`src/rtl/spi_tx_sched.sv`:
```
// spi_tx_sched: round-robin owner of the shared SPI TX FIFO, framing each packet with CS setup/hold
// and pacing SCLK through tx_clk_en.
module spi_tx_sched #(
  parameter int NUM_REQ     = 4,
  parameter int CLK_DIV     = 4,
  parameter int SETUP_TICKS = 2,
  parameter int HOLD_TICKS  = 2
) (
  input  logic                       clk,
  input  logic                       rst,
  input  logic [NUM_REQ-1:0]         req_valid,
  input  logic [8*NUM_REQ-1:0]       req_data,
  input  logic [NUM_REQ-1:0]         req_last,
  output logic [NUM_REQ-1:0]         req_ready,
  output logic                       tx_clk_en,
  output logic                       tx_wen,
  output logic [7:0]                 tx_wdata,
  input  logic [4:0]                 tx_rptr,
  input  logic [4:0]                 tx_wptr,
  output logic [NUM_REQ-1:0]         cs_n,
  output logic [$clog2(NUM_REQ)-1:0] grant_id,
  output logic                       busy
);
  localparam int IW = $clog2(NUM_REQ);
  localparam int DW = $clog2(CLK_DIV);

  typedef enum logic [2:0] {IDLE, SETUP, STREAM, DRAIN, HOLD} state_t;

  state_t             state_q, state_d;
  logic [IW-1:0]      grant_q, grant_d, rr_q, rr_d, pick;
  logic [NUM_REQ-1:0] cs_n_q, cs_n_d;
  logic [DW-1:0]      div_q, div_d;
  logic [7:0]         tick_q, tick_d;
  logic [4:0]         occ;
  logic               full, empty;

  // Pointers are 5 bits over a 16-deep FIFO, so the difference wraps cleanly
  assign occ   = tx_wptr - tx_rptr;
  assign full  = occ == 5'd16;
  assign empty = occ == 5'd0;

  assign tx_clk_en = div_q == DW'(CLK_DIV - 1);
  assign busy      = state_q != IDLE;
  assign grant_id  = grant_q;
  assign cs_n      = cs_n_q;
  assign tx_wen    = state_q == STREAM && req_valid[grant_q] && !full;
  assign tx_wdata  = state_q == STREAM ? req_data[8*grant_q +: 8] : 8'd0;
  assign req_ready = (state_q == STREAM && !full) ? NUM_REQ'(1) << grant_q : '0;

  // Descending scan so the nearest valid requester at or after rr wins
  always_comb begin
    pick = rr_q;
    for (int k = NUM_REQ - 1; k >= 0; k--)
      if (req_valid[(int'(rr_q) + k) % NUM_REQ]) pick = IW'((int'(rr_q) + k) % NUM_REQ);
  end

  always_comb div_d = (state_q == IDLE || tx_clk_en) ? '0 : div_q + 1'b1;

  always_comb begin
    state_d = state_q;
    grant_d = grant_q;
    rr_d    = rr_q;
    cs_n_d  = cs_n_q;
    tick_d  = tx_clk_en ? tick_q + 8'd1 : tick_q;
    case (state_q)
      IDLE:
        if (|req_valid) begin
          state_d = SETUP;
          grant_d = pick;
          cs_n_d  = ~(NUM_REQ'(1) << pick);
          tick_d  = '0;
        end
      SETUP:  state_d = int'(tick_d) >= SETUP_TICKS ? STREAM : SETUP;
      STREAM: state_d = (tx_wen && req_last[grant_q]) ? DRAIN : STREAM;
      DRAIN:
        if (empty) begin
          state_d = HOLD;
          tick_d  = '0;
        end
      HOLD:
        if (int'(tick_d) >= HOLD_TICKS) begin
          state_d = IDLE;
          cs_n_d  = '1;
          rr_d    = IW'((int'(grant_q) + 1) % NUM_REQ);
        end
      default: state_d = IDLE;
    endcase
  end

  always_ff @(posedge clk or posedge rst) begin
    if (rst) begin
      state_q <= IDLE;
      grant_q <= '0;
      rr_q    <= '0;
      cs_n_q  <= '1;
      div_q   <= '0;
      tick_q  <= '0;
    end else begin
      state_q <= state_d;
      grant_q <= grant_d;
      rr_q    <= rr_d;
      cs_n_q  <= cs_n_d;
      div_q   <= div_d;
      tick_q  <= tick_d;
    end
  end
endmodule

```
`config.mk`:
```
export PLATFORM = ihp-sg13g2
export DESIGN_NAME = spi_tx_sched
export DESIGN_NICKNAME = d
export VERILOG_FILES = /design/src/rtl/spi_tx_sched.sv
export SDC_FILE = /design/constraint.sdc
export NUM_CORES = 1
export LEC_CHECK = 0
export BUFFER_PORTS_ARGS = -buffer_cell sg13g2_buf_1
export CAP_MARGIN = 20
export CORE_MARGIN = 17
export CORE_UTILIZATION = 49
export DETAILED_ROUTE_END_ITERATION = 7
export HOLD_SLACK_MARGIN = 0.06
export PLACE_DENSITY_LB_ADDON = 0.25
export SETUP_SLACK_MARGIN = 0.1
export SLEW_MARGIN = 10
export SYNTH_ARGS = -nofsm -noshare
export SYNTH_HDL_FRONTEND = slang
export SYNTH_SLANG_ARGS = --single-unit
export TNS_END_PERCENT = 10
```
`constraint.sdc`:
```
create_clock -name clk -period 1.09 [get_ports clk]
set_input_delay 0.0545 -clock clk [delete_from_list [all_inputs] [get_ports clk]]
set_output_delay 0.0545 -clock clk [all_outputs]
set_load 0.01 [all_outputs]
```
# Word-level counts from Yosys, hierarchy flattened

Cells that the tools add are included.
Widths: inputs -> output; s select.

Bitwise gates (word level): 4
Multiplexer cells: 35
Add/sub/neg operators: 7
Order comparisons: 6
Reductions and logical operators: 18
Equal/unequal tests: 9
Shift operators: 3

Operators with widths:

| operator            | number |
|---|---|
| $mux 8              | 4 |
| $shiftx 32x6->8     | 1 |
| $pmux 8 s2          | 1 |
| $pmux 3 s5          | 1 |
| $bmux 1 s2          | 6 |
| $lt 3x4->1 const B  | 3 |
| $mux 2              | 6 |
| $mux 4              | 3 |
| $mux 1              | 10 |
| $mux 3              | 3 |
| $add 8x1->8 const B | 1 |
| $ge 8x2->1 const B  | 1 |
| $pmux 4 s2          | 1 |
| $shl 1x2->4 const A | 2 |
| $add 2x1->2 const B | 3 |
| $eq 3x2->1 const B  | 2 |
| $lt 2x3->1 const B  | 2 |
| $reduce_and 3->1    | 2 |
| $reduce_or 2->1     | 3 |
| $eq 5x5->1 const B  | 1 |
| $logic_not 5->1     | 1 |
| $sub 5x5->5         | 1 |
| $add 2x2->2 const B | 2 |
| $logic_and 1x1->1   | 4 |
| other kinds (14)    | 18 |

Output and inout bits: 21
Bits of input ports: 52
Register bits after elaboration: 21

# Logic depth before layout (Yosys ltp)

Gate-level depths: netlist of the first run.

Depth after elaboration: 14
Depth in mapped cells: 6

# Least setup slack after synthesis of the first run

No wires, ideal clock.

Path type: register -> register
From: register state_q[2]
To: register cs_n_q[0], in the netlist cs_n[0]
Stages on the path, launching flop included: 6
Library setup time: 0.122 ns
Buffers on the path: 0
Period minus slack after synthesis: 1.011 ns
Slack: 0.079 ns
Arrival: 0.889 ns
Cell sequence: dfrbpq_1 > nor3_2 > inv_1 > nor2_1 > nand2b_2 > mux2_1

Word-level cells in the longest chain between the ends: 3
Elaborated cells between the ends (all ways): 7
Classes of those cells: eq/ne: 3; mux: 1; reduce/logical: 3

RTL lines:

| item                                          | line | text |
|---|---|---|
| start, declared                               | 29   | `state_t state_q, state_d;` |
| start signal, assigned                        | 99   | `state_q <= state_d;` |
| $eq 3x3->1 or $logic_not 3->1 (tied branches) | 65   | `case (state_q)` |
| $ne 2x2->1 (no line) (tied with other cells)  | -    |  |
| $reduce_and 3->1 (no line)                    | -    |  |
| end signal, assigned                          | 102  | `cs_n_q <= cs_n_d;` |
| end, declared                                 | 31   | `logic [NUM_REQ-1:0] cs_n_q, cs_n_d;` |

Parallel ways exist; a longest one is shown, timed or not.
A chain may end at the register's enable or synchronous reset.

# Worst setup path after layout of the first run

From: register state_q[1]
To: output req_ready[0]

Word-level cells in the longest chain between the ends: 3

RTL lines:

| item              | line | text |
|---|---|---|
| $eq 3x2->1        | 48   | `assign req_ready = (state_q == STREAM && !full) ? NUM_REQ'(1) << grant_q : '0;` |
| $logic_and 1x1->1 | 48   |  |
| $mux 4            | 48   |  |
| end, declared     | 14   | `output logic [NUM_REQ-1:0] req_ready,` |

Every way passes these cells.

==> results.txt, run 1 <==
----------------------------------------------------
[Status]
  Result of the run ... finished clean

[Logic synthesis]
  Top post-synthesis cells by area ... sg13g2_dfrbpq_1, sg13g2_mux4_1, sg13g2_and2_1
  Post-synthesis sequential element count ... 21
  Main synth FF type ... sg13g2_dfrbpq_1
  Simple logic cell fraction of the synthesized area ... 0.2700
  Post-synthesis compound-gate area fraction ... 0.05614
  Cell accounting for the most synthesized area ... sg13g2_dfrbpq_1
  Synth warn ... 1
  Instance count of the mapped netlist ... 160
  Yosys cell types ... 28
  Multiplexer share of the synthesized area ... 0.1691
  Area of the mapped netlist ... 2682 um2
  XOR/XNOR Fraction of Synth Area ... 0.08660
  Syn avg cell area ... 16.76 um2
  Sequential area share after synthesis ... 0.3836
  Synth top area share ... 0.3836
  Post-Synthesis Net Count ... 212
  Combinational family with the most area after synthesis ... simple AND/OR/NAND/NOR gates

[Pwr]
  Power density over the cells ... 1024 nW/um2
  Max rail drop VDD ... 6.221 mV
  Net Switching ... 0.001075 W
  Sequential Power Share ... 0.430
  LEAKAGE ... 128.2 nW
  Internal power summed over all cells ... 0.002561 W
  Part of the power in combinational logic ... 0.472
  Switch share ... 0.2957
  Clk pwr share ... 0.097

[Clock network]
  CTS H-tree lvls ... 2
  Maximum clock insertion buffer count ... 2
  Quantity of hold-fixing buffers added after cts ... 0
  Clock Pin Slew Worst Setup and Hold Paths ... 0.04 ns
  Clock Latency Late Sink ... 0.19 ns
  Clock tree from TritonCTS ... done
  TritonCTS Buffers ... 5
  Number of sinks on the clock net ... 21
  Cell at the root of the clock tree ... sg13g2_buf_4

[GRT]
  Initial antenna violation count ... 0
  Wire length of the first global-routing pass ... 9446 um
  Total global routing overflow ... 0
  Maximum number of pins on one net before global-route repair ... 9
  Aggregate global-route resource usage ... 0.07511
  Vias in the first global route ... 1502

[Finish]
  Diodes inserted ... 0
  Design Area, Final ... 3551 um2
  Net count of the finished layout ... 306
  Synthesis-to-layout area growth ... 32.41%
  Fillcell total ... 264
  Share of post-route cells with drive strength above 1 ... 0.2118

[Floorplanning]
  Area of the core ... 5274 um2
  Num rows ... 19
  Count of boundary I/O pins ... 73
  Die boundary width ... 108.0 um
  Die Height ... 108.0 um
  Initial standard-cell utilization of the core ... 0.5084
  Total number of tap cells ... 0
  Total die area ... 11660 um2

[Timing]
  Fmax ... 975.6 MHz
  Final hold vios ... 0
  RSZ-0062 raised after global routing ... true
  Pins over their fanout limit ... 0
  Final period util ... 0.9404
  Number of slew-limit violations in the final report ... 0
  Minimum clock period ... 1.025 ns
  Final setup violation count ... 0
  Clock tree skew after final layout ... 0.004262 ns
  Worst-case headroom to the max-slew limit ... 0.9038
  Slew @ Worst Pin ... 0.2413 ns
  Setup WS post-layout ... 0.06495 ns

[Critical path]
  Required time of the worst setup path ... 1.04 ns
  Critical Path End Type ... output pin
  Maximum cell stage delay along the critical path ... 0.19 ns
  Category of the worst setup path launch point ... flip-flop
  Max FO, Critical Path ... 3
  Data arrival time at the worst-slack endpoint ... 0.97 ns
  Cell breakdown of the critical path ... nor2b_2, nand2_2, a21oi_2, nor2b_2, nor2b_2, buf_2
  Most prevalent standard cell on the critical path ... sg13g2_nor2b_2
  Critical-path cell with the highest stage delay ... sg13g2_dfrbpq_2
  Kind of critical path ... reg -> out

[Job]
  Max_cap viols ... 0

[Placement]
  Final weighted congestion in routability-driven placement ... 0.5956
  Post-Place Setup Slack ... 0.04195 ns
  Post-detailed-placement cell area ... 3268 um2
  HPWL after detailed placement ... 4823 um
  Port buffer count ... 72

[Route]
  Count of vias placed by the detailed router ... 1426
  Vias per cell ... 5.592
  Antenna Violating Nets Remaining ... 0
  Number of DRC markers in iteration 0 ... 79
  Total Wirelength ... 6033 um
  Router iterations before antenna repair ... 4
  Post-route DRC ... 0
  Wire per inst ... 23.66 um

[Min path]
  Worst hold path type ... in -> async

----------------------------------------------------
## what timing repair did
action	in CTS	in global routing
gates resized for setup	28	20
hold endpoints to repair	0	0
setup endpoints to repair	26	32
pin swaps	2	16
setup buffers	5	1
## cell type report
class,count,area [um2],area share
sequential,21,1043,0.2938
multi-input combinational,125,1622,0.4568
timing repair buffer,92,743.9,0.2095
inverter,9,52.62,0.01482
clock inverter,3,16.33,0.004599
clock buffer,5,72.58,0.02044
## cell usage in the layout, fill, tap and decap left out, types with 3 or more instances in the layout
cell type         n
sg13g2_nor3_1     5
sg13g2_o21ai_1    7
sg13g2_nand2_1   10
sg13g2_nand2b_1   4
sg13g2_buf_4      7
sg13g2_and2_1    14
sg13g2_nor2b_2    3
sg13g2_xor2_1     9
sg13g2_buf_2     16
sg13g2_nor2_1     7
sg13g2_inv_1     10
sg13g2_a21oi_1    5
sg13g2_mux2_1     4
sg13g2_nand3_1    7
sg13g2_dfrbpq_1  13
sg13g2_mux4_1    10
sg13g2_dfrbpq_2   8
sg13g2_buf_1     72
sg13g2_xnor2_1    7
sg13g2_nor2_2     8
sg13g2_or2_1      3
sg13g2_nand4_1    4
## metrics by stage
step,setup TNS (ns),hold slack (ns),std cells,util,power [W]
after detailed placement,0,0.2941,241,0.6195,0.003028
after CTS,0,0.1812,254,0.6591,0.003551
after floorplan,0,0.2273,160,-,0.002617
final,0,0.1762,255,0.6732,0.003636
after global placement,0,0.2994,241,0.6195,0.003007
after global routing,-0.08278,0.1926,255,0.6732,0.003867
## kinds of logic (layout without fill, tap and decap cells)
logic type      Yosys count  after routing
xor+xnor                 16             16
compound gates           16             16
buf+inv                  14            109
mux                      14             14
flops                    21             21
simple gates             79             79
## power groups by stage
stage               clock [W]  sequential, W  combinational [W]
floorplan                   0        0.00150            0.00112
global placement            0        0.00157            0.00144
detailed placement          0        0.00157            0.00145
CTS                  0.000362        0.00156            0.00163
global route         0.000393        0.00159            0.00188
finish               0.000354        0.00156            0.00172
## cell usage after synthesis (5+ instances only)
master and n:
sg13g2_dfrbpq_1 21, sg13g2_and2_1 15, sg13g2_nor2_1 15, sg13g2_nand2_1 11
sg13g2_mux4_1 10, sg13g2_inv_1 9, sg13g2_xor2_1 9, sg13g2_a21oi_1 7
sg13g2_nand3_1 7, sg13g2_o21ai_1 7, sg13g2_xnor2_1 7, sg13g2_nand2b_1 5
sg13g2_nor2b_1 5, sg13g2_nor3_1 5
## worst max-delay path: cells and delay by family (launching register included)
family | cells | cell delay, ns
buffers and inverters | 1 | 0.08
AO/OA/AOI/OAI | 1 | 0.08
flip-flops | 1 | 0.19
AND/OR/NAND/NOR | 4 | 0.42
## state kept, by name (all words and copies together) (netlist names)
register,count
grant_id,2
div_q,2
tick_q,8
state_q,3
cs_n,4
rr_q,2
## path summary, 6_finish.rpt
check / endpoint / from / depth (start not counted) / slack, ns
max reg2reg: cs_n[0]$_DFFE_PP1P_ / tick_q[1]$_DFF_PP0_ / 5 / 0.06
min: grant_id[0]$_DFFE_PP0P_ / rst / 2 / 0.18
min reg2reg: div_q[0]$_DFF_PP0_ / div_q[0]$_DFF_PP0_ / 1 / 0.29
max: req_ready[0] / state_q[1]$_DFFE_PP0P_ / 6 / 0.06
max in group asynchronous: tick_q[4]$_DFF_PP0_ / rst / 3 / 0.62
min in group clk: state_q[1]$_DFFE_PP0P_ / tx_rptr[4] / 5 / 0.24
## metal layers
metal | up-vias | wire, um | global-route usage | share of wire
Metal1 | 770 | - | - | -
Metal4 | 0 | 176 | 0.002983 | 0.029
Metal5 | - | 0 | 0 | 0
Metal3 | 30 | 2731 | 0.1219 | 0.45
Metal2 | 626 | 3126 | 0.1832 | 0.52
Power figures use the tool's default switching activity.
==> run 2: changes to the inputs <==
--- a/config.mk
+++ b/config.mk
@@ -8,7 +8,8 @@
 export BUFFER_PORTS_ARGS = -buffer_cell sg13g2_buf_1
 export CAP_MARGIN = 20
 export CORE_MARGIN = 17
-export CORE_UTILIZATION = 49
+export CORE_UTILIZATION = 50
+export CTS_BUF_LIST = sg13g2_buf_8
 export DETAILED_ROUTE_END_ITERATION = 7
 export HOLD_SLACK_MARGIN = 0.06
 export PLACE_DENSITY_LB_ADDON = 0.25
==> run 2 against run 1 <==
  * Register-to-register slack improved by 0.04 ns
  * Setup slack improved by 0.038 ns
  * Flip-flop and latch count did not move
  * Clock-buffer cell count did not move
  * Final cell count rose by 2.0%
  * Critical path depth fell by 1
  * Non-clock buffer count rose by 5
  * Hold slack improved by 0.044 ns
  * Global-route usage fell by 0.14 points
  * Critical endpoint is now cs_n[0]$_DFFE_PP1P_
  * Highest routed layer unchanged
==> results.txt, run 2 (synthesis results as in run 1) <==
----------------------------------------------------
[Route]
  Count of vias placed by the detailed router ... 1409 (-1.2%)
  Wire per inst ... 22.60 um (-4.5%)
  Router iterations before antenna repair ... 4 (unchanged)
  Antenna Violating Nets Remaining ... 0 (unchanged)
  Post-route DRC ... 0 (unchanged)
  Number of DRC markers in iteration 0 ... 80 (+1.3%)
  Vias per cell ... 5.419 (-3.1%)
  Total Wirelength ... 5875 um (-2.6%)

[Floorplanning]
  Total number of tap cells ... 0 (unchanged)
  Total die area ... 11500 um2 (-1.4%)
  Count of boundary I/O pins ... 73 (unchanged)
  Initial standard-cell utilization of the core ... 0.5438 (+0.03535)
  Area of the core ... 4932 um2 (-6.5%)
  Die Height ... 107.2 um (-0.69%)
  Die boundary width ... 107.2 um (-0.69%)
  Num rows ... 18 (-1)

[Timing]
  RSZ-0062 raised after global routing ... true
  Final period util ... 0.9057 (-0.03471)
  Final hold vios ... 0 (unchanged)
  Clock tree skew after final layout ... 0.0006962 ns (-0.003566 ns)
  Setup tns final ... 0 ns (unchanged)
  Final setup violation count ... 0 (unchanged)
  Minimum clock period ... 0.9872 ns (-0.03783 ns)
  Pins over their fanout limit ... 0 (unchanged)
  Worst-case hold slack ... 0.2206 ns (+0.04441 ns)
  Slew @ Worst Pin ... 0.2394 ns (-0.001852 ns)
  Worst-case headroom to the max-slew limit ... 0.9045 (about the same)
  Number of slew-limit violations in the final report ... 0 (unchanged)
  Fmax ... 1013 MHz (+3.8%)

[Status]
  Result of the run ... finished clean

[Pwr]
  LEAKAGE ... 104.6 nW (-18%)
  Part of the power in combinational logic ... 0.430 (-0.042)
  Max rail drop VDD ... 8.423 mV (+35%)
  Net Switching ... 0.001056 W (-1.8%)
  Clk pwr share ... 0.145 (+0.048)
  Internal power summed over all cells ... 0.002677 W (+4.6%)
  Sequential Power Share ... 0.424 (-0.006)
  Switch share ... 0.2828 (-0.01298)
  Power density over the cells ... 1044 nW/um2 (+2.0%)

[Critical path]
  Worst setup startpoint ... tick_q[1]$_DFF_PP0_
  Top delay family on crit path ... simple AND/OR/NAND/NOR gates
  Maximum cell stage delay along the critical path ... 0.20 ns (about the same)
  Critical-path cell with the highest stage delay ... sg13g2_dfrbpq_2
  Critical Path End Type ... flip-flop
  Cell breakdown of the critical path ... and4_1, nand4_1, nand3_1, nand2b_2, mux2_1
  Kind of critical path ... reg -> reg
  Sum of buffers and inverters on the critical path ... 0 (-1)
  Required time of the worst setup path ... 1.11 ns (+0.07 ns)
  Data arrival time at the worst-slack endpoint ... 1.01 ns (+0.04 ns)
  Launching point of the worst reg2reg path ... tick_q[1]$_DFF_PP0_
  Max FO, Critical Path ... 4 (+1)
  Category of the worst setup path launch point ... flip-flop

[Clock network]
  CTS H-tree lvls ... 2 (unchanged)
  TritonCTS Buffers ... 5 (unchanged)
  Cell at the root of the clock tree ... sg13g2_buf_8
  Clock tree from TritonCTS ... done
  Clock Pin Slew Worst Setup and Hold Paths ... 0.03 ns (about the same)
  Clock Latency Late Sink ... 0.14 ns (-0.05 ns)
  Number of sinks on the clock net ... 21 (unchanged)
  Maximum clock insertion buffer count ... 2 (unchanged)

[Finish]
  Commonest non-fill, non-tap cell in the layout ... sg13g2_buf_1
  Register with the most flip-flops ... tick_q
  Max reg flops ... 8 (unchanged)
  Highest-count cells in the layout ignoring fill and taps ... sg13g2_buf_1, sg13g2_dfrbpq_1, sg13g2_nor2_1, sg13g2_and2_1, sg13g2_inv_1
  Share of post-route cells with drive strength above 1 ... 0.1269 (-0.08484)
  Synthesis-to-layout area growth ... 33.29%
  Diodes inserted ... 0 (unchanged)
  Fillcell total ... 246 (-6.8%)
  Net count of the finished layout ... 311 (+1.6%)

[GRT]
  Vias in the first global route ... 1498 (-0.27%)
  Initial antenna violation count ... 0 (unchanged)
  Total global routing overflow ... 0 (unchanged)
  Maximum number of pins on one net before global-route repair ... 9 (unchanged)
  Wire length of the first global-routing pass ... 9302 um (-1.5%)
  Aggregate global-route resource usage ... 0.07366 (-0.001446)

[Job]
  Max_cap viols ... 0 (unchanged)

[Min path]
  Worst hold path type ... in -> async

[Placement]
  HPWL after detailed placement ... 4953 um (+2.7%)
  Final weighted congestion in routability-driven placement ... 0.4748 (-20%)
  Port buffer count ... 72 (unchanged)

----------------------------------------------------
[run 2: repair_timing]
action                                  CTS  global route
pin swaps                                 0             9
setup buffers                             3             4
endpoints found under the setup margin   15            31
hold buffers                              0             0
cloned                                    0             0
gates resized for setup                  10            12
[run 2: final timing paths]
path                                  endpoint  slack (ns)  cells past startpoint
min                         div_q[1]$_DFF_PP0_        0.22                      2
max in group asynchronous  tick_q[4]$_DFF_PP0_        0.60                      3
max                        cs_n[0]$_DFFE_PP1P_        0.10                      5
min reg2reg                 div_q[0]$_DFF_PP0_        0.28                      1
min in group clk            div_q[0]$_DFF_PP0_        0.28                      1
max reg2reg                cs_n[0]$_DFFE_PP1P_        0.10                      5
[run 2: final cells by class]
type,count,area (um2),area share
repair buffers,97,745.7,0.2086
clock inverters,3,16.33,0.004569
clock buffers,5,117.9,0.03299
inverters,9,50.80,0.01421
multi-input cells,125,1602,0.4482
flip-flops and latches,21,1041,0.2914
[run 2: metrics by stage]
| step | setup WS (ns) | power (W) | std cells | utilization | instance area (um2) |
|---|---|---|---|---|---|
| 6_report | 0.1028 | 0.003733 | 260 | 0.7248 | 3574 |
| 5_1_grt | 0.01900 | 0.003958 | 260 | 0.7248 | 3574 |
| 4_1_cts | 0.08689 | 0.003675 | 256 | 0.7097 | 3500 |
| 3_5_place_dp | 0.09918 | 0.003046 | 245 | 0.6715 | 3311 |
| 3_3_place_gp | 0.1297 | 0.003029 | 245 | 0.6715 | 3311 |
| 2_1_floorplan | 0.1058 | 0.002617 | 160 | - | 2685 |
[run 2: per-layer routing]
metal | part of all wire | routed length (um) | global-route usage | vias to the layer above
Metal5 | 0 | 0 | 0 | -
Metal2 | 0.58 | 3424 | 0.1976 | 617
Metal4 | 0.011 | 65 | 0 | 0
Metal3 | 0.41 | 2385 | 0.1080 | 12
Metal1 | - | - | - | 780
[run 2: power by group through the flow]
| stage | Combinational, W | Clock [W] | Sequential [W] |
|---|---|---|---|
| 2_1_floorplan | 0.00112 | 0 | 0.00150 |
| 3_3_place_gp | 0.00147 | 0 | 0.00156 |
| 5_1_grt | 0.00176 | 0.000585 | 0.00161 |
| 3_5_place_dp | 0.00148 | 0 | 0.00156 |
| 4_1_cts | 0.00156 | 0.000553 | 0.00156 |
| 6_report | 0.00161 | 0.000543 | 0.00158 |
[run 2: worst reg2reg max path: stages (launching register included)]
cell	delay (ns)
sg13g2_dfrbpq_2	0.20
sg13g2_and4_1	0.17
sg13g2_nand4_1	0.13
sg13g2_nand3_1	0.12
sg13g2_nand2b_2	0.10
sg13g2_mux2_1	0.15
==> run 3: changes to the inputs <==
--- a/config.mk
+++ b/config.mk
@@ -5,14 +5,15 @@
 export SDC_FILE = /design/constraint.sdc
 export NUM_CORES = 1
 export LEC_CHECK = 0
+export ABC_AREA = 1
 export BUFFER_PORTS_ARGS = -buffer_cell sg13g2_buf_1
 export CAP_MARGIN = 20
 export CORE_MARGIN = 17
-export CORE_UTILIZATION = 50
+export CORE_UTILIZATION = 52
 export CTS_BUF_LIST = sg13g2_buf_8
 export DETAILED_ROUTE_END_ITERATION = 7
 export HOLD_SLACK_MARGIN = 0.06
-export PLACE_DENSITY_LB_ADDON = 0.25
+export PLACE_DENSITY = 0.9
 export SETUP_SLACK_MARGIN = 0.1
 export SLEW_MARGIN = 10
 export SYNTH_ARGS = -nofsm -noshare
==> run 3 against run 2 <==
  * The run now ends with setup timing unresolved
  * Via count grew 60%
  * Clock-buffer cell count did not move
  * Critical path depth grew 7
  * Final area rose by 17%
  * Synthesized area increased by 10%
  * Routed wire length increased by 45%
  * Clock skew is 0.0019 ns higher
==> results.txt, run 3 <==
----------------------------------------------------
[Status]
  Result of the run ... finished, violations left
  Failing checks ... setup timing

[Route]
  Total Wirelength ... 8520 um (+45%)
  Post-route DRC ... 0 (unchanged)
  Routed wl Metal3 ... 2979 um (+25%)
  Vias per cell ... 5.765 (+6.4%)
  Wire per inst ... 21.79 um (-3.6%)
  Count of vias placed by the detailed router ... 2254 (+60%)
  Number of DRC markers in iteration 0 ... 146 (+83%)
  Wire length on Metal4 ... 698 um (+970%)
  Router iterations before antenna repair ... 4 (unchanged)
  Sum of routed wire segments on Metal2 ... 4829 um (+41%)
  Antenna Violating Nets Remaining ... 0 (unchanged)

[Clock network]
  Clock Pin Slew Worst Setup and Hold Paths ... 0.03 ns (about the same)
  Clock tree from TritonCTS ... done
  Maximum clock insertion buffer count ... 2 (unchanged)
  Quantity of hold-fixing buffers added after cts ... 0 (unchanged)
  Clock Latency Late Sink ... 0.14 ns (about the same)
  Number of sinks on the clock net ... 21 (unchanged)
  Cell at the root of the clock tree ... sg13g2_buf_8
  CTS H-tree lvls ... 2 (unchanged)
  TritonCTS Buffers ... 5 (unchanged)

[Timing]
  Setup tns final ... -4.726 ns (-4.726 ns)
  Final period util ... 1.416 (+0.5103)
  Worst-case hold slack ... 0.2404 ns (+0.01982 ns)
  Number of slew-limit violations in the final report ... 0 (unchanged)
  Final hold vios ... 0 (unchanged)
  Worst-case headroom to the max-slew limit ... 0.8690 (-0.03553)
  Pins over their fanout limit ... 0 (unchanged)
  Minimum clock period ... 1.544 ns (+0.5563 ns)
  Fmax ... 647.9 MHz (-36%)
  RSZ-0062 raised after global routing ... true
  Clock tree skew after final layout ... 0.002600 ns (+0.001904 ns)
  Slew @ Worst Pin ... 0.3285 ns (+0.08908 ns)
  Final setup violation count ... 22 (+22)
  Setup WS post-layout ... -0.4535 ns (-0.5563 ns)

[Finish]
  Storage cell area ... 1038 um2 (-0.35%)
  Highest-count cells in the layout ignoring fill and taps ... sg13g2_buf_1, sg13g2_nand2_1, sg13g2_inv_1
  Register with the most flip-flops ... tick_q
  Synthesis-to-layout area growth ... 42.25%
  Multi-input combinational cell area ... 1802 um2 (+12%)
  Fillcell total ... 204 (-17%)
  Max reg flops ... 8 (unchanged)
  Design Area, Final ... 4197 um2 (+17%)
  Net count of the finished layout ... 442 (+42%)
  Commonest non-fill, non-tap cell in the layout ... sg13g2_buf_1
  Non-filler instance count after layout ... 391 (+50%)
  Share of post-route cells with drive strength above 1 ... 0.1483 (+0.02141)
  Diodes inserted ... 0 (unchanged)
  Final design utilization ... 0.7804 (+0.05557)

[Pwr]
  Max rail drop VDD ... 16.43 mV (+95%)
  LEAKAGE ... 108.7 nW (+3.8%)
  Power density over the cells ... 995.5 nW/um2 (-4.7%)

[Critical path]
  FF-to-FF End ... rr_q[1]$_DFFE_PP0P_
  Most prevalent standard cell on the critical path ... sg13g2_nand2_2
  Worst setup startpoint ... div_q[0]$_DFF_PP0_
  Data arrival time at the worst-slack endpoint ... 1.56 ns (+0.55 ns)
  Setup slack of the worst register-to-register path ... -0.45 ns (-0.56 ns)
  Critical-path cell with the highest stage delay ... sg13g2_dfrbpq_2
  Cell breakdown of the critical path ... nand2_2, nor3_2, nand3_1, buf_1, nor2_2, nand2_2, nor2b_2, xnor2_1, nand2_2, nand2_2, buf_2, o21ai_1
  FF-to-FF path depth ... 12 (+7)
  Worst Setup EP ... rr_q[1]$_DFFE_PP0P_
  Critical Path End Type ... flip-flop
  Launching point of the worst reg2reg path ... div_q[0]$_DFF_PP0_
  Kind of critical path ... reg -> reg
  Required time of the worst setup path ... 1.10 ns (about the same)
  Maximum cell stage delay along the critical path ... 0.19 ns (about the same)
  Category of the worst setup path launch point ... flip-flop
  Max FO, Critical Path ... 8 (+4)

[Placement]
  HPWL after detailed placement ... 6084 um (+23%)
  Post-detailed-placement cell area ... 3868 um2 (+17%)
  Port buffer count ... 72 (unchanged)
  Final weighted congestion in routability-driven placement ... 0.5051 (+6.4%)
  Count of placed standard cells including taps ... 375 (+53%)

[Floorplanning]
  Total die area ... 11950 um2 (+3.9%)
  Die boundary width ... 109.3 um (+1.9%)
  Die Height ... 109.3 um (+1.9%)
  Area of the core ... 5378 um2 (+9.1%)
  Count of boundary I/O pins ... 73 (unchanged)
  Num rows ... 19 (+1)
  Initial standard-cell utilization of the core ... 0.5486 (+0.004801)
  Total number of tap cells ... 0 (unchanged)

[Logic synthesis]
  Synth top area share ... 0.3488 (-0.03483)
  Sequential area share after synthesis ... 0.3488 (-0.03483)
  XOR/XNOR Fraction of Synth Area ... 0.05906 (-0.02755)
  Post-synthesis compound-gate area fraction ... 0.1511 (+0.09492)
  Combinational family with the most area after synthesis ... simple AND/OR/NAND/NOR gates
  Top post-synthesis cells by area ... sg13g2_dfrbpq_1, sg13g2_nand2_1, sg13g2_nor2_1
  Instance count of the mapped netlist ... 250 (+56%)
  Main synth FF type ... sg13g2_dfrbpq_1
  Cell accounting for the most synthesized area ... sg13g2_dfrbpq_1
  Top post-synthesis cells by count ... sg13g2_nand2_1, sg13g2_nor2_1, sg13g2_inv_1
  Yosys cell types ... 20 (-29%)
  Post-synthesis sequential element count ... 21 (unchanged)
  Area of the mapped netlist ... 2950 um2 (+10%)
  Multiplexer share of the synthesized area ... 0 (-0.1691)
  Syn avg cell area ... 11.80 um2 (-30%)
  Simple logic cell fraction of the synthesized area ... 0.3685 (+0.09852)
  Most numerous cell in the Yosys netlist ... sg13g2_nand2_1
  Post-Synthesis Net Count ... 302 (+42%)
  Synth warn ... 1 (unchanged)

[GRT]
  Maximum number of pins on one net before global-route repair ... 9 (unchanged)
  Initial antenna violation count ... 0 (unchanged)
  Total global routing overflow ... 0 (unchanged)
  Wire length of the first global-routing pass ... 12660 um (+36%)
  Aggregate global-route resource usage ... 0.09258 (+0.01892)
  Vias in the first global route ... 2039 (+36%)

[Job]
  Max_cap viols ... 0 (unchanged)

[Min path]
  Worst hold path type ... in -> async

----------------------------------------------------
-- run 3: cell count changes in the layout (fill, tap and decap cells not counted), moves of 5 or more --
cell	change
sg13g2_nor2_1	+18
sg13g2_nand2_2	+16
sg13g2_a22oi_1	+20
sg13g2_nand3_1	+6
sg13g2_nor2b_1	+5
sg13g2_xor2_1	-5
sg13g2_inv_1	+26
sg13g2_mux4_1	-10
sg13g2_buf_2	+11
sg13g2_buf_1	+29
sg13g2_a21oi_1	+7
sg13g2_nand2_1	+29
sg13g2_and2_1	-13
-- run 3: cell type report --
class,count,area share
sequential,21,0.2473
timing repair buffer,137,0.2473
multi-input combinational,191,0.4293
clock buffer,5,0.02810
inverter,34,0.04410
clock inverter,3,0.003891
-- run 3: what timing repair did --
action	in CTS	in global routing
setup buffers	1	7
resized for setup	26	15
setup endpoints to repair	27	33
hold endpoints to repair	0	0
pin swaps	8	9
-- run 3: worst min path at each step --
stage,from,to,slack (ns),cells after the start
after floorplan,req_data[8],tx_wdata[0],0.25,2
after global placement,cs_n[2]$_DFFE_PP1P_,cs_n[2]$_DFFE_PP1P_,0.29,2
after detailed placement,cs_n[0]$_DFFE_PP1P_,cs_n[0]$_DFFE_PP1P_,0.29,2
after CTS,rst,tick_q[0]$_DFF_PP0_,0.24,2
after global routing,rst,div_q[1]$_DFF_PP0_,0.25,2
final,rst,div_q[1]$_DFF_PP0_,0.24,2
-- run 3: metrics by stage --
stage	worst slack (ns)	power, W
floorplan	-0.2206	0.002618
global placement	-0.1967	0.003232
detailed placement	-0.3228	0.003304
CTS	-0.2499	0.003979
global route	-0.5810	0.004457
finish	-0.4535	0.004178
-- run 3: cell families after synthesis --
logic type | after synthesis
and+or+nand+nor | 134
buffers and inverters | 38
DFF | 21
AOI/OAI and AO/OA | 45
xor gates and xnor gates | 12
-- run 3: worst max-delay path, delay by kind of cell, from the launching register on --
family / cells / cell delay, ns
buf+inv: 2 / 0.25
xor+xnor: 1 / 0.11
flops: 1 / 0.19
simple gates: 8 / 0.78
compound gates: 1 / 0.08
-- run 3: where the power goes --
group / total [W] / switching, W / internal (W)
combinational: 0.00208 / 0.00123 / 0.000848
clock: 0.000557 / 0.000211 / 0.000346
sequential: 0.00154 / 0.000132 / 0.00141
total: 0.00418 / 0.00158 / 0.00260
-- run 3: metal layers --
layer	part of all wire	GRT usage	up-vias
Metal1	-	-	1116
Metal2	0.57	0.2757	1008
Metal3	0.35	0.1168	124
Metal4	0.082	0	6
Metal5	0.0014	0	-
